<file path="src/rtl/eth_rx_dispatch.sv">
// eth_rx_dispatch
//   Receive-side GMII frame dispatcher. Each incoming frame is checked for
//   preamble, SFD, destination MAC and EtherType. The whole frame, preamble
//   included, is then replayed with a fixed 22-cycle delay on the ARP port,
//   on the ICMP/IP port, or on neither (dropped). Because of the delay, the
//   routing decision is ready one cycle before byte 1 leaves the delay line.
//
// Ports
//   clk              GMII receive clock, rising edge
//   rst              asynchronous active-high reset
//   gmii_rx_dv/rxd   receive byte stream in
//   arp_gmii_rx_*    delayed stream for ARP-routed frames (zero otherwise)
//   icmp_gmii_rx_*   delayed stream for IP-routed frames (zero otherwise)
//   arp_cnt, ip_cnt, drop_cnt   saturating per-route frame counters
//   route_ovf        sticky: a route was discarded because the FIFO was full
//
// Input FSM
//   state     | meaning
//   WAIT_IDLE | after reset; ignore a frame already in progress
//   IDLE      | between frames, waiting for dv
//   HDR       | bytes 1..22: preamble, SFD, dest MAC, EtherType checks
//   BODY      | route already pushed; wait for end of frame
module eth_rx_dispatch #(
  parameter logic [47:0] BOARD_MAC = 48'h00_11_22_33_44_55
) (
  input  logic        clk,
  input  logic        rst,
  input  logic        gmii_rx_dv,
  input  logic [7:0]  gmii_rxd,
  output logic        arp_gmii_rx_dv,
  output logic [7:0]  arp_gmii_rxd,
  output logic        icmp_gmii_rx_dv,
  output logic [7:0]  icmp_gmii_rxd,
  output logic [15:0] arp_cnt,
  output logic [15:0] ip_cnt,
  output logic [15:0] drop_cnt,
  output logic        route_ovf
);

  localparam logic [1:0] ROUTE_DROP = 2'd0;
  localparam logic [1:0] ROUTE_ARP  = 2'd1;
  localparam logic [1:0] ROUTE_IP   = 2'd2;
  localparam int         DLY        = 22;

  typedef enum logic [1:0] {WAIT_IDLE, IDLE, HDR, BODY} state_t;

  state_t      r_state;
  logic [4:0]  r_idx;
  logic        r_pre_ok;
  logic        r_ucast;
  logic        r_bcast;
  logic [7:0]  r_et_hi;

  logic [8:0]  r_dly [DLY];
  logic        r_dly_dv_q;

  logic [1:0]  r_fifo [4];
  logic [1:0]  r_wr_ptr;
  logic [1:0]  r_rd_ptr;
  logic [2:0]  r_count;
  logic [1:0]  r_out_route;

  logic        r_arp_dv;
  logic [7:0]  r_arp_rxd;
  logic        r_icmp_dv;
  logic [7:0]  r_icmp_rxd;
  logic [15:0] r_arp_cnt;
  logic [15:0] r_ip_cnt;
  logic [15:0] r_drop_cnt;
  logic        r_route_ovf;

  logic [4:0]  w_n;
  logic [7:0]  w_mac_byte;
  logic        w_push;
  logic [1:0]  w_push_route;
  logic        w_push_ok;
  logic [8:0]  w_dly_out;
  logic        w_sof;
  logic        w_empty;
  logic        w_full;
  logic        w_pop;
  logic [1:0]  w_route_head;
  logic [1:0]  w_route_cur;

  // Byte index of the byte currently on gmii_rxd while in HDR.
  always_comb begin
    w_n = r_idx + 5'd1;
    case (w_n)
      5'd9:    w_mac_byte = BOARD_MAC[47:40];
      5'd10:   w_mac_byte = BOARD_MAC[39:32];
      5'd11:   w_mac_byte = BOARD_MAC[31:24];
      5'd12:   w_mac_byte = BOARD_MAC[23:16];
      5'd13:   w_mac_byte = BOARD_MAC[15:8];
      5'd14:   w_mac_byte = BOARD_MAC[7:0];
      default: w_mac_byte = 8'h00;
    endcase
  end

  // Route decision: on byte 22, or on a runt ending inside the header.
  always_comb begin
    w_push       = 1'b0;
    w_push_route = ROUTE_DROP;
    if (r_state == HDR) begin
      if (!gmii_rx_dv) begin
        w_push = 1'b1;
      end else if (w_n == 5'd22) begin
        w_push = 1'b1;
        if (r_pre_ok && (r_ucast || r_bcast)) begin
          if ({r_et_hi, gmii_rxd} == 16'h0806)      w_push_route = ROUTE_ARP;
          else if ({r_et_hi, gmii_rxd} == 16'h0800) w_push_route = ROUTE_IP;
        end
      end
    end
  end

  always_ff @(posedge clk or posedge rst) begin
    if (rst) begin
      r_state  <= WAIT_IDLE;
      r_idx    <= 5'd0;
      r_pre_ok <= 1'b0;
      r_ucast  <= 1'b0;
      r_bcast  <= 1'b0;
      r_et_hi  <= 8'h00;
    end else begin
      case (r_state)
        WAIT_IDLE: begin
          if (!gmii_rx_dv) r_state <= IDLE;
        end
        IDLE: begin
          if (gmii_rx_dv) begin
            r_state  <= HDR;
            r_idx    <= 5'd1;
            r_pre_ok <= (gmii_rxd == 8'h55);
            r_ucast  <= 1'b1;
            r_bcast  <= 1'b1;
          end
        end
        HDR: begin
          if (!gmii_rx_dv) begin
            r_state <= IDLE;
          end else begin
            r_idx <= w_n;
            if (w_n <= 5'd7) begin
              r_pre_ok <= r_pre_ok & (gmii_rxd == 8'h55);
            end else if (w_n == 5'd8) begin
              r_pre_ok <= r_pre_ok & (gmii_rxd == 8'hD5);
            end else if (w_n <= 5'd14) begin
              r_ucast <= r_ucast & (gmii_rxd == w_mac_byte);
              r_bcast <= r_bcast & (gmii_rxd == 8'hFF);
            end else if (w_n == 5'd21) begin
              r_et_hi <= gmii_rxd;
            end
            if (w_n == 5'd22) r_state <= BODY;
          end
        end
        BODY: begin
          if (!gmii_rx_dv) r_state <= IDLE;
        end
        default: r_state <= WAIT_IDLE;
      endcase
    end
  end

  always_ff @(posedge clk or posedge rst) begin
    if (rst) begin
      for (int i = 0; i < DLY; i++) r_dly[i] <= 9'h000;
    end else begin
      r_dly[0] <= {gmii_rx_dv, gmii_rxd};
      for (int i = 1; i < DLY; i++) r_dly[i] <= r_dly[i-1];
    end
  end

  // Start of a delayed frame pops its route; the pop is combinational so
  // byte 1 is already steered on the cycle it leaves the delay line.
  assign w_dly_out    = r_dly[DLY-1];
  assign w_sof        = w_dly_out[8] & ~r_dly_dv_q;
  assign w_empty      = (r_count == 3'd0);
  assign w_full       = (r_count == 3'd4);
  assign w_pop        = w_sof & ~w_empty;
  assign w_push_ok    = w_push & (~w_full | w_pop);
  assign w_route_head = w_empty ? ROUTE_DROP : r_fifo[r_rd_ptr];
  assign w_route_cur  = w_sof ? w_route_head : r_out_route;

  always_ff @(posedge clk or posedge rst) begin
    if (rst) begin
      for (int i = 0; i < 4; i++) r_fifo[i] <= ROUTE_DROP;
      r_wr_ptr    <= 2'd0;
      r_rd_ptr    <= 2'd0;
      r_count     <= 3'd0;
      r_route_ovf <= 1'b0;
      r_out_route <= ROUTE_DROP;
      r_dly_dv_q  <= 1'b0;
    end else begin
      r_dly_dv_q <= w_dly_out[8];
      if (w_push_ok) begin
        r_fifo[r_wr_ptr] <= w_push_route;
        r_wr_ptr         <= r_wr_ptr + 2'd1;
      end
      if (w_pop) r_rd_ptr <= r_rd_ptr + 2'd1;
      if (w_push_ok && !w_pop)      r_count <= r_count + 3'd1;
      else if (!w_push_ok && w_pop) r_count <= r_count - 3'd1;
      if (w_push && !w_push_ok) r_route_ovf <= 1'b1;
      if (w_sof)              r_out_route <= w_route_head;
      else if (!w_dly_out[8]) r_out_route <= ROUTE_DROP;
    end
  end

  always_ff @(posedge clk or posedge rst) begin
    if (rst) begin
      r_arp_dv   <= 1'b0;
      r_arp_rxd  <= 8'h00;
      r_icmp_dv  <= 1'b0;
      r_icmp_rxd <= 8'h00;
    end else begin
      r_arp_dv   <= w_dly_out[8] && (w_route_cur == ROUTE_ARP);
      r_arp_rxd  <= (w_dly_out[8] && (w_route_cur == ROUTE_ARP)) ? w_dly_out[7:0] : 8'h00;
      r_icmp_dv  <= w_dly_out[8] && (w_route_cur == ROUTE_IP);
      r_icmp_rxd <= (w_dly_out[8] && (w_route_cur == ROUTE_IP)) ? w_dly_out[7:0] : 8'h00;
    end
  end

  // Counters follow the decision, even if the FIFO had to discard it.
  always_ff @(posedge clk or posedge rst) begin
    if (rst) begin
      r_arp_cnt  <= 16'h0000;
      r_ip_cnt   <= 16'h0000;
      r_drop_cnt <= 16'h0000;
    end else if (w_push) begin
      case (w_push_route)
        ROUTE_ARP: if (r_arp_cnt != 16'hFFFF) r_arp_cnt <= r_arp_cnt + 16'd1;
        ROUTE_IP:  if (r_ip_cnt != 16'hFFFF) r_ip_cnt <= r_ip_cnt + 16'd1;
        default:   if (r_drop_cnt != 16'hFFFF) r_drop_cnt <= r_drop_cnt + 16'd1;
      endcase
    end
  end

  assign arp_gmii_rx_dv  = r_arp_dv;
  assign arp_gmii_rxd    = r_arp_rxd;
  assign icmp_gmii_rx_dv = r_icmp_dv;
  assign icmp_gmii_rxd   = r_icmp_rxd;
  assign arp_cnt         = r_arp_cnt;
  assign ip_cnt          = r_ip_cnt;
  assign drop_cnt        = r_drop_cnt;
  assign route_ovf       = r_route_ovf;

endmodule

</file>
<file path="config.mk">
export PLATFORM = ihp-sg13g2
export DESIGN_NAME = eth_rx_dispatch
export DESIGN_NICKNAME = d
export VERILOG_FILES = /design/src/rtl/eth_rx_dispatch.sv
export SDC_FILE = /design/constraint.sdc
export NUM_CORES = 1
export LEC_CHECK = 0
export BUFFER_PORTS_ARGS = -buffer_cell sg13g2_buf_1
export CAP_MARGIN = 30
export CELL_PAD_IN_SITES_DETAIL_PLACEMENT = 2
export CELL_PAD_IN_SITES_GLOBAL_PLACEMENT = 2
export CORE_UTILIZATION = 40
export CTS_CLUSTER_DIAMETER = 200
export DETAILED_ROUTE_END_ITERATION = 8
export PLACE_DENSITY_LB_ADDON = 0.1
export SYNTH_ARGS = -nofsm -noshare
export SYNTH_HDL_FRONTEND = slang
export SYNTH_SLANG_ARGS = --single-unit
export TNS_END_PERCENT = 50
</file>
<file path="constraint.sdc">
create_clock -name clk -period 16.6 [get_ports clk]
set_clock_uncertainty 0.05 [all_clocks]
set_input_delay 2.49 -clock clk [delete_from_list [all_inputs] [get_ports clk]]
set_output_delay 2.49 -clock clk [all_outputs]
set_load 0.01 [all_outputs]
</file>
<file path="ihp-sg13g2_excerpts/config.mk">
# From ihp-sg13g2/config.mk (excerpt)
# The design's config.mk overrides what is set with ?=.
export DONT_USE_CELLS += \
sg13g2_lgcp_1 \
sg13g2_sighold \
sg13g2_slgcp_1 \
sg13g2_dfrbp_2
export MIN_ROUTING_LAYER    ?= Metal2
export MAX_ROUTING_LAYER    ?= Metal5
</file>
<file path="ihp-sg13g2_excerpts/tech.lef">
# From ihp-sg13g2/lef/sg13g2_tech.lef (excerpt)
LAYER Metal2
  TYPE ROUTING ;
  DIRECTION VERTICAL ;
  PITCH 0.48 ;
  WIDTH 0.20 ;
END Metal2
LAYER Metal3
  TYPE ROUTING ;
  DIRECTION HORIZONTAL ;
  PITCH 0.42 ;
  WIDTH 0.20 ;
END Metal3
LAYER Metal4
  TYPE ROUTING ;
  DIRECTION VERTICAL ;
  PITCH 0.48 ;
  WIDTH 0.20 ;
END Metal4
LAYER Metal5
  TYPE ROUTING ;
  DIRECTION HORIZONTAL ;
  PITCH 0.42 ;
  WIDTH 0.20 ;
END Metal5
# From ihp-sg13g2/lef/sg13g2_stdcell.lef (excerpt)
SITE CoreSite
  CLASS CORE ;
  SIZE 0.48 BY 3.78 ;
END CoreSite
</file>
<file path="ihp-sg13g2_excerpts/setRC.tcl">
# From ihp-sg13g2/setRC.tcl (excerpt)
# Resistance in kohm and capacitance in pF, per um of wire. Final timing uses extracted values instead.
set_layer_rc -layer Metal2 -resistance 2.53519E-03 -capacitance 1.69121E-04
set_layer_rc -layer Metal3 -resistance 1.54329E-03 -capacitance 1.82832E-04
set_layer_rc -layer Metal4 -resistance 6.31424E-04 -capacitance 1.66454E-04
set_layer_rc -layer Metal5 -resistance 6.84051E-04 -capacitance 8.57431E-05
set_wire_rc -signal -resistance 2.07259E-03 -capacitance 1.73072E-04
set_wire_rc -clock -resistance 2.48603E-03 -capacitance 1.44812E-04
</file>
<file path="ihp-sg13g2_excerpts/cells.lib">
/* An excerpt, not the whole library; the values are those that the flow read. Cells: for some kinds
   of gate, the type with the most instances after synthesis (run 1). It also covers part of the
   worst setup path after synthesis (run 1). Some of that path's arcs have their delay table, in
   full. The other tables are samples, cut to their first index points. Everything else is left out.
   */
/* ihp-sg13g2/lib/sg13g2_stdcell_typ_1p20V_25C.lib */
library (sg13g2_stdcell_typ_1p20V_25C) {
  delay_model : table_lookup;
  capacitive_load_unit (1,pf);
  leakage_power_unit : "1pW";
  time_unit : "1ns";
  voltage_unit : "1V";
  nom_temperature : 25;
  nom_voltage : 1.2;
  operating_conditions (sg13g2_stdcell_typ_1p20V_25C) {
    process : 1;
    temperature : 25;
    voltage : 1.2;
  }
  power_lut_template (POWER_7x7ds1) {
    variable_1 : input_transition_time;
    variable_2 : total_output_net_capacitance;
  }
  lu_table_template (TIMING_DELAY_7x7ds1) {
    variable_1 : input_net_transition;
    variable_2 : total_output_net_capacitance;
  }
  power_lut_template (passive_POWER_7x1ds1) {
    variable_1 : input_transition_time;
  }
  cell (sg13g2_and4_1) {
    area : 14.5152;
    pin (X) {
      direction : "output";
      function : "(A*B*C*D)";
      max_capacitance : 0.3;
      timing () {
        related_pin : "D";
        timing_sense : positive_unate;
        timing_type : combinational;
        cell_rise (TIMING_DELAY_7x7ds1) {
          index_1 ("0.0186, 0.0966, 0.174, 0.3294, 0.6408, 1.263, 2.5074");
          index_2 ("0.001, 0.0234, 0.039, 0.0648, 0.108, 0.18, 0.3");
          values ( \
            "0.139669, 0.222515, 0.268042, 0.340424, 0.460277, 0.659686, 0.992166", \
            "0.167619, 0.250848, 0.296248, 0.368772, 0.488779, 0.688332, 1.02136", \
            "0.188147, 0.272422, 0.317811, 0.390374, 0.51056, 0.710065, 1.04319", \
            "0.219707, 0.306693, 0.352879, 0.425586, 0.545731, 0.74549, 1.07782", \
            "0.266848, 0.358678, 0.406037, 0.478739, 0.599117, 0.799065, 1.13135", \
            "0.328531, 0.433812, 0.482444, 0.556144, 0.67682, 0.876498, 1.209", \
            "0.406744, 0.535035, 0.590055, 0.667628, 0.790693, 0.991839, 1.32368" \
          );
        }
      }
    }
    pin (A) {
      direction : "input";
      capacitance : 0.00236977;
    }
    pin (B) {
      direction : "input";
      capacitance : 0.00249579;
    }
    pin (C) {
      direction : "input";
      capacitance : 0.00249119;
    }
    pin (D) {
      direction : "input";
      capacitance : 0.00249915;
    }
  }
  cell (sg13g2_dfrbpq_1) {
    area : 48.9888;
    cell_leakage_power : 510.516;
    pin (Q) {
      direction : "output";
      function : "IQ";
      max_capacitance : 0.3;
    }
    pin (CLK) {
      direction : "input";
      capacitance : 0.00276968;
      internal_power () {
        rise_power (passive_POWER_7x1ds1) {
          index_1 ("0.0186, 0.0966");
          values ( \
            "0.0110468, 0.0106605" \
          );
        }
      }
    }
    pin (D) {
      direction : "input";
      capacitance : 0.00141962;
    }
    pin (RESET_B) {
      direction : "input";
      capacitance : 0.00508666;
    }
    ff (IQ,IQN) {
      clear : "RESET_B'";
      clocked_on : "CLK";
      next_state : "D";
    }
  }
  cell (sg13g2_mux2_1) {
    area : 18.144;
    cell_leakage_power : 246.339;
    pin (X) {
      direction : "output";
      function : "(!S*A0)+(S*A1)";
      max_capacitance : 0.3;
      internal_power () {
        related_pin : "S";
        rise_power (POWER_7x7ds1) {
          index_1 ("0.0186, 0.0966");
          index_2 ("0.001, 0.0234, 0.039");
          values ( \
            "0.00907677, 0.00945737, 0.00948487", \
            "0.00898543, 0.00934673, 0.00940513" \
          );
        }
      }
    }
    pin (A0) {
      direction : "input";
      capacitance : 0.00278055;
    }
    pin (A1) {
      direction : "input";
      capacitance : 0.00288461;
    }
    pin (S) {
      direction : "input";
      capacitance : 0.00505031;
    }
  }
  cell (sg13g2_nand2_1) {
    area : 7.2576;
    cell_leakage_power : 81.2456;
    pin (Y) {
      direction : "output";
      function : "!(A*B)";
      max_capacitance : 0.3;
    }
    pin (A) {
      direction : "input";
      capacitance : 0.00288593;
    }
    pin (B) {
      direction : "input";
      capacitance : 0.00297812;
    }
  }
  cell (sg13g2_nor2_1) {
    area : 7.2576;
    cell_leakage_power : 82.9235;
    pin (Y) {
      direction : "output";
      function : "!(A+B)";
      max_capacitance : 0.3;
    }
    pin (A) {
      direction : "input";
      capacitance : 0.00304068;
    }
    pin (B) {
      direction : "input";
      capacitance : 0.00291906;
    }
  }
  cell (sg13g2_nor4_1) {
    area : 10.8864;
    pin (Y) {
      direction : "output";
      function : "!(A+B+C+D)";
      max_capacitance : 0.3;
      timing () {
        related_pin : "B";
        timing_sense : negative_unate;
        timing_type : combinational;
        cell_rise (TIMING_DELAY_7x7ds1) {
          index_1 ("0.0186, 0.0966, 0.174, 0.3294, 0.6408, 1.263, 2.5074");
          index_2 ("0.001, 0.0234, 0.039, 0.0648, 0.108, 0.18, 0.3");
          values ( \
            "0.110973, 0.377816, 0.561058, 0.863887, 1.37066, 2.21586, 3.62286", \
            "0.136035, 0.404107, 0.587948, 0.891238, 1.39861, 2.24406, 3.65119", \
            "0.152795, 0.425111, 0.609337, 0.912966, 1.42021, 2.26533, 3.6744", \
            "0.176436, 0.465207, 0.650311, 0.954239, 1.46609, 2.30749, 3.71512", \
            "0.20601, 0.536736, 0.730395, 1.03846, 1.54689, 2.39279, 3.80151", \
            "0.242056, 0.649116, 0.865109, 1.19216, 1.71385, 2.56176, 3.97013", \
            "0.303205, 0.820733, 1.07775, 1.44935, 2.01475, 2.89457, 4.31428" \
          );
        }
      }
    }
    pin (A) {
      direction : "input";
      capacitance : 0.00298675;
    }
    pin (B) {
      direction : "input";
      capacitance : 0.003003;
    }
    pin (C) {
      direction : "input";
      capacitance : 0.00297233;
    }
    pin (D) {
      direction : "input";
      capacitance : 0.00283259;
    }
  }
  cell (sg13g2_xnor2_1) {
    area : 14.5152;
    cell_leakage_power : 194.767;
    pin (Y) {
      direction : "output";
      function : "!(A^B)";
      max_capacitance : 0.3;
    }
    pin (A) {
      direction : "input";
      capacitance : 0.00562179;
    }
    pin (B) {
      direction : "input";
      capacitance : 0.00508831;
    }
  }
}
</file>
# Word-level counts from Yosys, hierarchy flattened
# Cells that the tools add are included.
dict set report word_totals {
  reg_bits 301
  latch_bits 0
  mem_bits_rw 0
  mem_bits_ro 0
  wordCells 181
  mem_count 0
}
dict set report classes {
  add_sub_neg 8
  n_mul 0
  div_mod_pow 0
  n_lt_le_gt_ge 5
  n_eq_ne 34
  shifts 0
  n_mux 48
  bitwise_logic 17
  reduce_logical 24
}
# operator count
set op_table {}
lappend op_table {{$add 16x1->16 const B} 3}
lappend op_table {{$ne 16x16->1 const B} 3}
lappend op_table {{$pmux 7 s5} 1}
lappend op_table {{$mux 2} 17}
lappend op_table {{$eq 16x12->1 const B} 2}
lappend op_table {{$eq 5x4->1 const B} 6}
lappend op_table {{$eq 8x8->1 const B} 2}
lappend op_table {{$mux 1} 16}
lappend op_table {{$mux 8} 2}
lappend op_table {{$reduce_and 3->1} 5}
lappend op_table {{$reduce_and 6->1} 2}
lappend op_table {{$eq 5x5->1 const B} 2}
lappend op_table {{$mux 5} 2}
lappend op_table {{$ne 2x2->1 const B} 5}
lappend op_table {{$pmux 5 s2} 1}
lappend op_table {{$bwmux 8} 1}
lappend op_table {{$eq 2x2->1 const B} 4}
lappend op_table {{$eq 8x7->1 const B} 1}
lappend op_table {{$eq 8x8->1} 1}
lappend op_table {{$and 1x1->1} 7}
lappend op_table {{$logic_and 1x1->1} 7}
lappend op_table {{$not 1->1} 7}
lappend op_table {{$eq 2x1->1 const B} 3}
lappend op_table {{$ge 3x3->1 const B} 2}
lappend op_table {{other kinds (25)} 34}

# Depth between registers and ports, before layout
# Gate-level depths: netlist (run 1).
dict set report depth {
  depth_word 11
  mapped_depth 9
  mapped_depth_nobuf 5
}

# Least setup slack after synthesis (run 1)
# Ideal clock, no wire load.
dict set report synth_timing {
  path_kind {input -> register}
  startpoint {input port gmii_rxd[4]}
  endpoint {register r_arp_cnt[14] (netlist: arp_cnt[14])}
  setup_ps 122
  arrival_ps 3427
  t_required_ps 16428
  setup_slack_ps 13001
  path_stages 6
  cell_sequence {nor4_1 -> nand2_1 -> nor4_2 -> buf_8 -> and4_1 -> mux2_1}
}
dict set report synth_between {
  elab_chain_len 9
}
# item line_no
set synth_lines {}
lappend synth_lines {{start, declared} 29} ;# input logic [7:0] gmii_rxd,
lappend synth_lines {{$eq 16x12->1} 110} ;# else if ({r_et_hi, gmii_rxd} == 16'h0800) w_push_route = ROUTE_IP;
lappend synth_lines {{$mux 2} 110}
lappend synth_lines {{$mux 2 *} 109} ;# if ({r_et_hi, gmii_rxd} == 16'h0806) w_push_route = ROUTE_ARP;
lappend synth_lines {{$mux 2 *} 108} ;# if (r_pre_ok && (r_ucast || r_bcast)) begin
lappend synth_lines {{$mux 2 *} 106} ;# end else if (w_n == 5'd22) begin
lappend synth_lines {{$mux 2 *} 104} ;# if (!gmii_rx_dv) begin
lappend synth_lines {{$mux 2 *} 103} ;# if (r_state == HDR) begin
lappend synth_lines {{$eq 2x1->1 *} 229} ;# case (w_push_route)
lappend synth_lines {{$reduce_and 3->1 (no line) *} --}
lappend synth_lines {{end signal, assigned} 230} ;# ROUTE_ARP: if (r_arp_cnt != 16'hFFFF) r_arp_cnt <= r_arp_cnt + 16'd1;
lappend synth_lines {{end, declared} 67} ;# logic [15:0] r_arp_cnt;
# Mark *: on every way between the ends. The rest lies on a longest branch, timed or not.
# A chain may end at the register's enable or synchronous reset.

# Final worst setup path (run 1)
dict set report layout_timing {
  startpoint {input port gmii_rxd[3]}
  endpoint {register r_arp_cnt[3] (netlist: arp_cnt[3])}
}
# Same word-level chain as after synthesis.

# Cells and area after synthesis (run 1), for the excerpt's cell types
# lib_cell count area_um2
set synth_cells_by_type {}
lappend synth_cells_by_type {dfrbpq_1 301 14745.6}
lappend synth_cells_by_type {nand2_1 35 254.0}
lappend synth_cells_by_type {mux2_1 30 544.3}
lappend synth_cells_by_type {xnor2_1 29 420.9}
lappend synth_cells_by_type {nor2_1 27 196.0}
lappend synth_cells_by_type {nor4_1 9 98.0}
lappend synth_cells_by_type {and4_1 7 101.6}
lappend synth_cells_by_type {{types not in the excerpt (26)} 264 2728.7}
lappend synth_cells_by_type {{all cells} 702 19089.2}

# Slew, load and delay along the worst setup path after synthesis (run 1)
# Ideal clock, no wire load.
dict set report synth_path_start {
  path_kind {input -> register}
  input_arrival_ns 2.4900
}
# lib_cell arc edge_in_out in_slew_ns fanout output_load_pF cell_delay_ns
set synth_arcs {}
lappend synth_arcs {nor4_1 {B -> Y} {fall -> rise} 0.0000 1 0.0029 0.1279}
lappend synth_arcs {nand2_1 {A -> Y} {rise -> fall} 0.1128 6 0.0224 0.1676}
lappend synth_arcs {nor4_2 {B -> Y} {fall -> rise} 0.1447 1 0.0087 0.1890}
lappend synth_arcs {buf_8 {A -> X} {rise -> rise} 0.1426 10 0.0362 0.1225}
lappend synth_arcs {and4_1 {D -> X} {rise -> rise} 0.0368 2 0.0080 0.1719}
lappend synth_arcs {mux2_1 {S -> X} {rise -> fall} 0.0617 1 0.0014 0.1583}
dict set report synth_capture {
  arrival_ns 3.4273
  t_required_ns 16.4279
  setup_slack_ns 13.0006
}

==> results.json, run 1 <==
{
  "critical_path_class": "primary input to flip-flop",
  "std_cell_rows": 57,
  "rr_startpoint": "r_state[1]",
  "io_buffer_count": 77,
  "drt-vias-per-instance": 6.52,
  "run_status": "complete, no violations",
  "critical-path-top-cell-by-count": "sg13g2_buf_1",
  "via_count": 5655,
  "wl_metal3_um": 12000,
  "initial_core_utilization_pct": 40.7,
  "gp_congestion": 0.506,
  "clockBufferDepth": 3,
  "netlist.area_leader.share_pct": 77.2,
  "ctsRootBufferMaster": "sg13g2_buf_8",
  "cp_slowest_cell": "sg13g2_nor4_2",
  "layout_min_cycle_time_ns": 4.13,
  "pwr_density_cell_mw_per_mm2": 76.0,
  "ys_seq_area_share_pct": 77.2,
  "antenna_violations_before_repair": 0,
  "synth_area_leader_cell": "sg13g2_dfrbpq_1",
  "cts_hold_buffers": 0,
  "post_layout_nonfiller_instances": 867,
  "num_io_pins": 78,
  "worst-slew-pin-transition_ns": 1.10,
  "static-leakage-power_nw": 1710,
  "numCtsBuffers": 47,
  "startpoint": "gmii_rxd[3]",
  "die-width_um": 253,
  "vdd_ir_drop_max_mv": 0.691,
  "first_iter_violations": 201,
  "crit_family": "simple AND/OR/NAND/NOR gates",
  "syn_inst": 702,
  "clk-insertion-delay-late_ns": 0.30,
  "p_sw_mw": 0.241,
  "synthesis.nets": 713,
  "routedLengthmetal2_um": 15200,
  "coreArea_mm2": 0.0470,
  "synth.cell_area_mm2": 0.0191,
  "timing.reg2reg.worst_path_depth": 8,
  "worstSetupEndpoint": "arp_cnt[3]",
  "postRouteAntennaNets": 0,
  "drc": 0,
  "timing.max_cap.violations": 0,
  "count_of_inserted_tapcells": 0,
  "insertedDiodeCount": 0,
  "postSynth.topFlopCell": "sg13g2_dfrbpq_1",
  "path_clk_slew_ns": 0.03,
  "critPathArrivalTime_ns": 4.26,
  "fp.dieH_um": 253,
  "fanout_violations": 0,
  "crit_path_cell_trace": "buf_1 -> nor2_1 -> nand4_1 -> nor4_2 -> buf_1 -> buf_1 -> nand4_1 -> xnor2_1",
  "rsz0062_at_grt": "no",
  "timing.final.hold_violations": 0,
  "ctsResizeCount": 0,
  "cts.sink_count": 301,
  "sum_of_net_half_perimeters_after_detailed_placement_um": 19300,
  "rrSetupSlack_ns": 14.33,
  "power.combinational.fraction_pct": 2.7,
  "grt_remaining_overflow": 0,
  "maxSlewViolCount": 0,
  "drt-wirelength-per-cell_um": 31.4,
  "reg2reg_to": "arp_cnt[3]",
  "syn-mean-instance-area_um2": 27.2,
  "p_int_mw": 1.42,
  "critical_path_buf_inv_count": 3,
  "largest_net_degree_at_the_start_of_global_routing": 9,
  "power_frac_seq_pct": 61.4,
  "synthToLayoutAreaGrowth_pct": 14.4,
  "die-area_mm2": 0.0642,
  "worst-endpoint-required_ns": 16.72,
  "grt_pass1_vias": 6424,
  "placedCellCount": 817,
  "wire_length_of_the_first_global_routing_pass_um": 44800,
  "synthTopCellsByArea": "sg13g2_dfrbpq_1, sg13g2_mux2_1, sg13g2_xnor2_1",
  "post_synth_num_cell_types": 33,
  "route.metal4.wl_um": 85,
  "setup_viol": 0,
  "path_depth": 8,
  "htreeDepth": 3,
  "power.clock.fraction_pct": 35.8,
  "min_period_over_period_pct": 24.9,
  "synthesis.yosys.warnings": 1,
  "firstDrtPassIters": 4,
  "start_kind": "primary input",
  "crit_path_max_incr_delay_ns": 0.40,
  "drive_gt1_share_pct": 6.57,
  "wirelength_um": 27300,
  "crit_path_end_kind": "flip-flop",
  "worst_path_fanout_max": 8,
  "cts_tree": "built",
  "final_nets": 877,
  "post-cts-setup-buffer-count": 0,
  "clock.fmax_ghz": 0.242,
  "power.switching_fraction_pct": 14.5,
  "grtUsageTotal_pct": 5.73,
  "synth.ff_latch_count": 301,
  "max_slew_margin_pct": 55.9,
  "finalSetupTns_ns": 0,
  "min_path_type": "flip-flop to flip-flop"
}
==> layout make-up <==
cell class	instances	area, um2
Clock buffer	50	2050
Fill cell	2668	25100
Inverter	27	147
Multi-Input combinational cell	344	3830
Sequential cell	301	14700
Timing Repair Buffer	145	1050
==> layer usage <==
layer   global-route usage [%]  part of all wire [%]
Metal2                    14.5                    56
Metal3                    9.00                    44
Metal4                       0                  0.31
Metal5                       0                     0
==> metrics by stage <==
stage | power, mW | hold WS, ns | worst slack, ns | utilization [%] | instance area [um2]
after CTS | 1.67 | 0.134 | 12.46 | 46.5 | 21800
after global placement | 1.07 | 0.134 | 12.27 | 42.1 | 19800
after global routing | 1.70 | 0.140 | 12.35 | 46.5 | 21800
final | 1.66 | 0.138 | 12.47 | 46.5 | 21800
after floorplan | 1.07 | 0.134 | 8.78 | - | 19100
after detailed placement | 1.07 | 0.135 | 12.15 | 42.1 | 19800
==> state kept, by name, summed over array words and instances (netlist names), 3 cells and up <==
register,cells
r_fifo,8
w_dly_out,9
r_dly,189
ip_cnt,16
icmp_gmii_rxd,8
r_idx,5
r_et_hi,8
arp_cnt,16
drop_cnt,16
arp_gmii_rxd,8
r_count,3
==> worst reg2reg max path, stage delays in order (launching register included) <==
cell and delay, ns:
sg13g2_dfrbpq_1 0.21, sg13g2_buf_1 0.18, sg13g2_and2_1 0.14, sg13g2_nand4_1 0.37
sg13g2_nor4_2 0.40, sg13g2_buf_1 0.24, sg13g2_buf_1 0.21, sg13g2_nand4_1 0.20
sg13g2_xnor2_1 0.14
==> how the worst min path moves through the flow <==
| stage | from | end | slack (ns) | depth (start not counted) |
|---|---|---|---|---|
| 4_1_cts | r_dly[73] | r_dly[64] | 0.13 | 0 |
| 2_1_floorplan | r_dly[109] | r_dly[100] | 0.13 | 0 |
| 6_report | r_dly[17] | w_dly_out[8] | 0.14 | 0 |
| 3_5_place_dp | r_dly[110] | r_dly[101] | 0.14 | 0 |
| 3_3_place_gp | r_dly[144] | r_dly[135] | 0.13 | 0 |
| 5_1_grt | r_dly[73] | r_dly[64] | 0.14 | 0 |
==> power by group through the flow <==
| stage | sequential (mW) | clock, mW | combinational (mW) |
|---|---|---|---|
| final | 1.02 | 0.595 | 0.0453 |
| after global routing | 1.02 | 0.632 | 0.0506 |
| after CTS | 1.02 | 0.606 | 0.0462 |
| after detailed placement | 1.03 | 0 | 0.0461 |
| after global placement | 1.02 | 0 | 0.0447 |
| after floorplan | 1.04 | 0 | 0.0356 |
==> cells by family (layout without fill, tap and decap cells) <==
family	Yosys count	count (layout)	synth area share, %
flip-flops	301	301	77.2
buffers and inverters	57	222	2.67
XOR/XNOR	36	36	2.74
AND/OR/NAND/NOR	221	221	11.2
multiplexers	32	32	3.25
AO/OA/AOI/OAI	55	55	2.93
==> synth_stat cells (all sizes together) (5+ instances only) <==
| cell type | instances |
|---|---|
| a21o | 10 |
| a21oi | 16 |
| and2 | 22 |
| and3 | 7 |
| and4 | 7 |
| buf | 30 |
| dfrbpq | 301 |
| inv | 27 |
| mux2 | 30 |
| nand2 | 35 |
| nand2b | 9 |
| nand3 | 32 |
| nand3b | 5 |
| nand4 | 28 |
| nor2 | 29 |
| nor2b | 6 |
| nor3 | 16 |
| nor4 | 12 |
| o21ai | 22 |
| or2 | 6 |
| or4 | 5 |
| xnor2 | 29 |
| xor2 | 7 |
==> cell usage in the layout, fill, tap and decap left out <==
master           count
sg13g2_mux2_1       30
sg13g2_buf_1       145
sg13g2_nor4_2        3
sg13g2_a221oi_1      3
sg13g2_a21o_1       10
sg13g2_dfrbpq_1    301
sg13g2_or3_1         2
sg13g2_nor4_1        9
sg13g2_nor2b_1       6
sg13g2_or2_1         6
sg13g2_nand3b_1      5
sg13g2_nor3_1       14
sg13g2_nor3_2        2
sg13g2_a22oi_1       4
sg13g2_and3_1        7
sg13g2_nand2_1      35
sg13g2_buf_8        10
sg13g2_nand3_1      32
sg13g2_a21oi_1      16
sg13g2_and2_1       22
sg13g2_nor2_1       27
sg13g2_o21ai_1      22
sg13g2_buf_16       40
sg13g2_nor2_2        2
sg13g2_nand4_1      28
sg13g2_xnor2_1      29
sg13g2_or4_1         5
sg13g2_and4_1        7
sg13g2_inv_1        27
sg13g2_mux4_1        2
sg13g2_xor2_1        7
sg13g2_nand2b_1      9
No activity file was read; power rests on OpenSTA's default activity.
==> inputs of run 2 (changes only) <==
--- a/config.mk
+++ b/config.mk
@@ -5,11 +5,12 @@
 export SDC_FILE = /design/constraint.sdc
 export NUM_CORES = 1
 export LEC_CHECK = 0
+export ABC_AREA = 1
 export BUFFER_PORTS_ARGS = -buffer_cell sg13g2_buf_1
 export CAP_MARGIN = 30
 export CELL_PAD_IN_SITES_DETAIL_PLACEMENT = 2
 export CELL_PAD_IN_SITES_GLOBAL_PLACEMENT = 2
-export CORE_UTILIZATION = 40
+export CORE_UTILIZATION = 39
 export CTS_CLUSTER_DIAMETER = 200
 export DETAILED_ROUTE_END_ITERATION = 8
 export PLACE_DENSITY_LB_ADDON = 0.1
==> constraint.sdc (replaced) <==
create_clock -name clk -period 3.66 [get_ports clk]
set_clock_uncertainty 0.05 [all_clocks]
set_input_delay 0.549 -clock clk [delete_from_list [all_inputs] [get_ports clk]]
set_output_delay 0.549 -clock clk [all_outputs]
set_load 0.01 [all_outputs]
==> run 2 against run 1 <==
Net effect:
- routed wire length rose by 7.7%
- utilization fell by 0.95 points
- worst setup slack got worse by 11 ns
- combinational power rose to 6.6 times the previous value
- via count rose by 9.3%
- critical path type is now flip-flop to flip-flop
==> results.json, run 2 <==
{
  "numCtsBuffers": 47,
  "run_status": "complete, no violations",
  "cts_tree": "built",
  "worst_path_fanout_max": 8,
  "die-area_mm2": 0.0661,
  "netlist.area_leader.share_pct": 76.6,
  "critical_path_class": "flip-flop to flip-flop",
  "syn-mean-instance-area_um2": 23.2,
  "finalSetupTns_ns": 0,
  "synth.cell_area_mm2": 0.0192,
  "static-leakage-power_nw": 1780,
  "synthTopCellsByArea": "sg13g2_dfrbpq_1, sg13g2_nand2_1, sg13g2_nand3_1",
  "cts.sink_count": 301,
  "critPathArrivalTime_ns": 2.64,
  "clockBufferDepth": 3,
  "mostFrequentLayoutCell": "sg13g2_dfrbpq_1",
  "worst-slew-pin-transition_ns": 0.627,
  "drive_gt1_share_pct": 7.46,
  "top_layer": "Metal4",
  "gp_congestion": 0.498,
  "first_iter_violations": 179,
  "largest-register": "r_dly",
  "rsz0062_at_grt": "no",
  "largest_net_degree_at_the_start_of_global_routing": 9,
  "coreArea_mm2": 0.0486,
  "worstHoldStart": "r_dly[102]",
  "synth_commonest_cells": "sg13g2_dfrbpq_1, sg13g2_nand2_1, sg13g2_inv_1, sg13g2_nand3_1, sg13g2_nor2_1",
  "total_power_mw": 7.68,
  "htreeDepth": 3,
  "synthToLayoutAreaGrowth_pct": 15.1,
  "setup_slack_ns": 1.16,
  "grtUsageTotal_pct": 5.96,
  "postRouteAntennaNets": 0,
  "crit_path_max_incr_delay_ns": 0.53,
  "cts_hold_buffers": 0,
  "postSynth.topFlopCell": "sg13g2_dfrbpq_1",
  "timing.final.hold_violations": 0,
  "start_kind": "flip-flop",
  "io_buffer_count": 77,
  "grt_remaining_overflow": 0,
  "rr_startpoint": "r_idx[0]",
  "ctsResizeCount": 0,
  "routedLengthmetal2_um": 16800,
  "worst-endpoint-required_ns": 3.80,
  "sum_of_net_half_perimeters_after_detailed_placement_um": 21300,
  "wl_metal3_um": 12500,
  "synthesis.nets": 840,
  "dp_slack_ns": 0.986,
  "wirelength_um": 29400,
  "path_clk_slew_ns": 0.03,
  "count_of_inserted_tapcells": 0,
  "pwr_density_cell_mw_per_mm2": 347,
  "timing.max_cap.violations": 0,
  "grt_pass1_vias": 6969,
  "maxSlewViolCount": 0,
  "most_frequent_cell_after_synthesis": "sg13g2_dfrbpq_1",
  "critical-path-top-cell-by-count": "sg13g2_nor2_1",
  "setup_viol": 0,
  "drt-wirelength-per-cell_um": 29.2,
  "syn_inst": 829,
  "crit_path_end_kind": "flip-flop",
  "clock.fmax_ghz": 0.400,
  "insertedDiodeCount": 0,
  "std_cell_rows": 58,
  "startpoint": "r_idx[0]",
  "route.metal4.wl_um": 60,
  "synthesis.yosys.warnings": 1,
  "post-cts-setup-buffer-count": 0,
  "num_io_pins": 78,
  "ys_seq_area_share_pct": 76.6,
  "final_nets": 1015,
  "post_synth_num_cell_types": 27,
  "fp.dieH_um": 257,
  "ctsRootBufferMaster": "sg13g2_buf_8",
  "initial_core_utilization_pct": 39.6,
  "fanout_violations": 0,
  "drt-vias-per-instance": 6.15,
  "firstDrtPassIters": 4,
  "via_count": 6180,
  "antenna_violations_before_repair": 0,
  "number_of_flip_flops_in_the_largest_register": 189,
  "min_period_over_period_pct": 68.3,
  "cp_slowest_cell": "sg13g2_nor3_1",
  "max_slew_margin_pct": 75.0,
  "synth_area_leader_cell": "sg13g2_dfrbpq_1",
  "synth.ff_latch_count": 301,
  "drc": 0,
  "layout_common_cells": "sg13g2_dfrbpq_1, sg13g2_buf_1, sg13g2_nand2_1",
  "crit_path_cell_trace": "nand2_1 -> xnor2_1 -> nand2_1 -> o21ai_1 -> inv_1 -> nor2_1 -> inv_1 -> nor3_1 -> nand2_2 -> buf_1 -> nor2_1 -> nor2_1",
  "die-width_um": 257,
  "wire_length_of_the_first_global_routing_pass_um": 47500,
  "layout_min_cycle_time_ns": 2.50,
  "min_path_type": "flip-flop to flip-flop",
  "clk-insertion-delay-late_ns": 0.30,
  "vdd_ir_drop_max_mv": 5.58
}
==> run 2: cell type report <==
cell class	instances	area [um2]
clock buffers	50	2050
flip-flops and latches	301	14700
multi-input cells	419	3810
inverters	95	521
fillers	2870	26500
repair buffers	140	1020
==> run 2: report_power, final <==
part / switching [mW] / internal (mW)
Sequential: 0.0693 / 4.62
Clock: 0.914 / 1.78
Combinational: 0.199 / 0.0981
Total: 1.18 / 6.50
==> run 2: through the flow <==
step                cells  utilization [%]  cell area [um2]  hold WS, ns
global placement      955             41.3            20100        0.134
floorplan             829                -            19200        0.134
CTS                  1005             45.5            22100        0.133
global route         1005             45.5            22100        0.132
finish               1005             45.5            22100        0.134
detailed placement    955             41.3            20100        0.135
==> run 2: final timing paths <==
path | endpoint | slack, ns | cells past startpoint
setup reg to reg | drop_cnt[13] | 1.16 | 12
hold / removal | r_dly[93] | 0.13 | 0
hold reg to reg | r_dly[93] | 0.13 | 0
max in group asynchronous | arp_cnt[11] | 2.05 | 6
setup / recovery | drop_cnt[13] | 1.16 | 12
min in group asynchronous | r_dly[27] | 0.65 | 3
==> run 2: kinds of logic (layout without fill, tap and decap cells) <==
| kind of cell | Yosys count | after routing | synth area share [%] |
|---|---|---|---|
| buf+inv | 109 | 285 | 3.58 |
| compound gates | 66 | 66 | 3.20 |
| simple gates | 326 | 326 | 14.5 |
| xor+xnor | 27 | 27 | 2.04 |
| flops | 301 | 301 | 76.6 |
==> run 2: per-layer routing <==
| metal | global-route usage (%) | vias up |
|---|---|---|
| Metal5 | 0 | - |
| Metal3 | 8.98 | 10 |
| Metal1 | - | 3319 |
| Metal4 | 0 | 0 |
| Metal2 | 15.5 | 2851 |
==> run 2: critical path: cells and delay by family, from the launching register on <==
family          cells  cell delay, ns
buf+inv             3            0.41
xor+xnor            1            0.14
flops               1            0.24
compound gates      1            0.11
simple gates        7            1.44
==> inputs of run 3 (changes only) <==
==> constraint.sdc (replaced) <==
create_clock -name clk -period 2.04 [get_ports clk]
set_clock_uncertainty 0.05 [all_clocks]
set_input_delay 0.306 -clock clk [delete_from_list [all_inputs] [get_ports clk]]
set_output_delay 0.306 -clock clk [all_outputs]
set_load 0.01 [all_outputs]
==> run 3 against run 2 <==
Net effect:
- clock power increased by 78%
- die area unchanged
- largest cell class unchanged
- via count increased by 1.0%
- routed wire length increased by 0.33%
- first-iteration DRC count decreased by 21%
- final cell count increased by 3.9%
- worst setup slack got worse by 0.98 ns
- largest power group unchanged
- global-route usage about the same
- register-to-register slack got worse by 0.98 ns
==> results.json, run 3 (synthesis gave the netlist of run 2 again) <==
{
  "power.clock.fraction_pct": 34.9,
  "fill_cell_total_of_the_finished_layout": 2843,
  "critical-path-top-cell-by-count": "sg13g2_nand2_1",
  "final_nets": 1054,
  "htreeDepth": 3,
  "total_power_mw": 13.7,
  "layout_min_cycle_time_ns": 1.86,
  "die-area_mm2": 0.0661,
  "numCtsBuffers": 47,
  "grtUsageTotal_pct": 5.96,
  "static-leakage-power_nw": 1760,
  "sum_of_net_half_perimeters_after_detailed_placement_um": 21600,
  "wirelength_um": 29400,
  "ctsRootBufferMaster": "sg13g2_buf_8",
  "clockBufferDepth": 3,
  "drc": 0,
  "placed_cell_area_mm2": 0.0204,
  "hold-worst-slack_ns": 0.0815,
  "timing.final.hold_violations": 0,
  "maxSlewViolCount": 0,
  "first_iter_violations": 142,
  "p_sw_mw": 2.08,
  "count_of_inserted_tapcells": 0,
  "mostFrequentLayoutCell": "sg13g2_dfrbpq_1",
  "crit_family": "simple AND/OR/NAND/NOR gates",
  "run_status": "complete, no violations",
  "path_depth": 12,
  "drt-vias-per-instance": 5.98,
  "synthToLayoutAreaGrowth_pct": 17.1,
  "setup_viol": 0,
  "path_clk_slew_ns": 0.02,
  "layout_common_cells": "sg13g2_dfrbpq_1, sg13g2_buf_1, sg13g2_nand2_1",
  "largest_net_degree_at_the_start_of_global_routing": 9,
  "worst_path_fanout_max": 8,
  "cts_tree": "built",
  "fanout_violations": 0,
  "worst-endpoint-required_ns": 2.17,
  "wire_length_of_the_first_global_routing_pass_um": 47700,
  "rrSetupSlack_ns": 0.18,
  "postRouteAntennaNets": 0,
  "max_slew_margin_pct": 81.9,
  "vdd_ir_drop_max_mv": 10.8,
  "cp_slowest_cell": "sg13g2_dfrbpq_1",
  "drt-wirelength-per-cell_um": 28.2,
  "grt_pass1_vias": 7026,
  "pwr_density_cell_mw_per_mm2": 610,
  "insertedDiodeCount": 0,
  "firstDrtPassIters": 4,
  "grt_remaining_overflow": 0,
  "setup_slack_ns": 0.178,
  "via_count": 6243,
  "worstSetupEndpoint": "drop_cnt[7]",
  "crit_path_end_kind": "flip-flop",
  "rr_startpoint": "r_idx[0]",
  "dp_slack_ns": -0.0596,
  "min_period_over_period_pct": 91.3,
  "largest-register": "r_dly",
  "cts.sink_count": 301,
  "num_io_pins": 78,
  "start_kind": "flip-flop",
  "number_of_flip_flops_in_the_largest_register": 189,
  "worst-slew-pin-transition_ns": 0.454,
  "crit_path_max_incr_delay_ns": 0.23,
  "post-route-cell-area_mm2": 0.0225,
  "clock.fmax_ghz": 0.537,
  "critPathArrivalTime_ns": 1.99,
  "timing.reg2reg.worst_path_depth": 12,
  "crit_path_cell_trace": "nand2_1 -> xnor2_1 -> nand2_1 -> o21ai_1 -> inv_1 -> nor2_2 -> inv_1 -> nor3_2 -> buf_8 -> buf_1 -> nand3_1 -> nand2_1",
  "critical_path_buf_inv_count": 4,
  "initial_core_utilization_pct": 39.6,
  "power.combinational.fraction_pct": 3.9,
  "power.switching_fraction_pct": 15.1,
  "min_path_type": "primary input to flip-flop",
  "cts_hold_buffers": 0,
  "std_cell_rows": 58,
  "startpoint": "r_idx[0]",
  "critical_path_class": "flip-flop to flip-flop",
  "antenna_violations_before_repair": 0,
  "reg2reg_to": "drop_cnt[7]",
  "p_int_mw": 11.7,
  "die-width_um": 257,
  "clk-insertion-delay-late_ns": 0.30,
  "io_buffer_count": 77,
  "power_frac_seq_pct": 61.1,
  "drive_gt1_share_pct": 9.10,
  "fp.dieH_um": 257,
  "gp_congestion": 0.509,
  "coreArea_mm2": 0.0486,
  "timing.max_cap.violations": 0
}
## run 3: through the flow
stage          std cells  TNS [ns]  util (%)
2_1_floorplan        829         0         -
3_3_place_gp         982         0      41.9
3_5_place_dp         982    -0.302      41.9
4_1_cts             1032         0      46.1
5_1_grt             1044  -0.00147      46.4
6_report            1044         0      46.4
## run 3: cell type report
class                      count  area [um2]  share of cell area [%]
inverter                      95         524                    2.33
timing repair buffer         179        1390                    6.18
clock buffer                  50        2050                    9.10
multi-input combinational    419        3820                    17.0
sequential                   301       14700                    65.4
## run 3: how the worst min path moves through the flow
stage                start          to  slack [ns]  cells after the start
2_1_floorplan   r_dly[109]  r_dly[100]        0.13                      0
3_3_place_gp    r_dly[140]  r_dly[131]        0.13                      0
3_5_place_dp    r_dly[170]  r_dly[161]        0.14                      0
4_1_cts        gmii_rxd[0]  r_dly[189]        0.05                      1
5_1_grt        gmii_rxd[0]  r_dly[189]        0.04                      1
6_report       gmii_rxd[0]  r_dly[189]        0.08                      1
## run 3: power groups by stage
| stage | clock, mW | sequential (mW) | combinational [mW] |
|---|---|---|---|
| finish | 4.80 | 8.40 | 0.543 |
| global route | 5.11 | 8.42 | 0.620 |
| CTS | 4.91 | 8.40 | 0.556 |
| detailed placement | 0 | 8.46 | 0.548 |
| global placement | 0 | 8.44 | 0.528 |
| floorplan | 0 | 8.45 | 0.348 |
## run 3: timing repair
action,4_1_cts,5_1_grt
cloned,0,0
pin swaps,0,7
gates resized for setup,1,7
endpoints found under the setup margin,8,46
setup buffers,0,12
endpoints found under the hold margin,0,0
## run 3: worst register-to-register path, stage by stage, from the launching register on
cell             delay, ns
sg13g2_dfrbpq_1       0.23
sg13g2_nand2_1        0.15
sg13g2_xnor2_1        0.13
sg13g2_nand2_1        0.11
sg13g2_o21ai_1        0.11
sg13g2_inv_1          0.07
sg13g2_nor2_2         0.11
sg13g2_inv_1          0.11
sg13g2_nor3_2         0.18
sg13g2_buf_8          0.14
sg13g2_buf_1          0.15
sg13g2_nand3_1        0.14
sg13g2_nand2_1        0.06
## run 3: metal layers
layer | part of all wire, % | routed length [um] | GRT usage, %
Metal3 | 42 | 12300 | 9.13
Metal5 | 0 | 0 | 0
Metal4 | 0.36 | 106 | 0
Metal2 | 58 | 17100 | 15.3
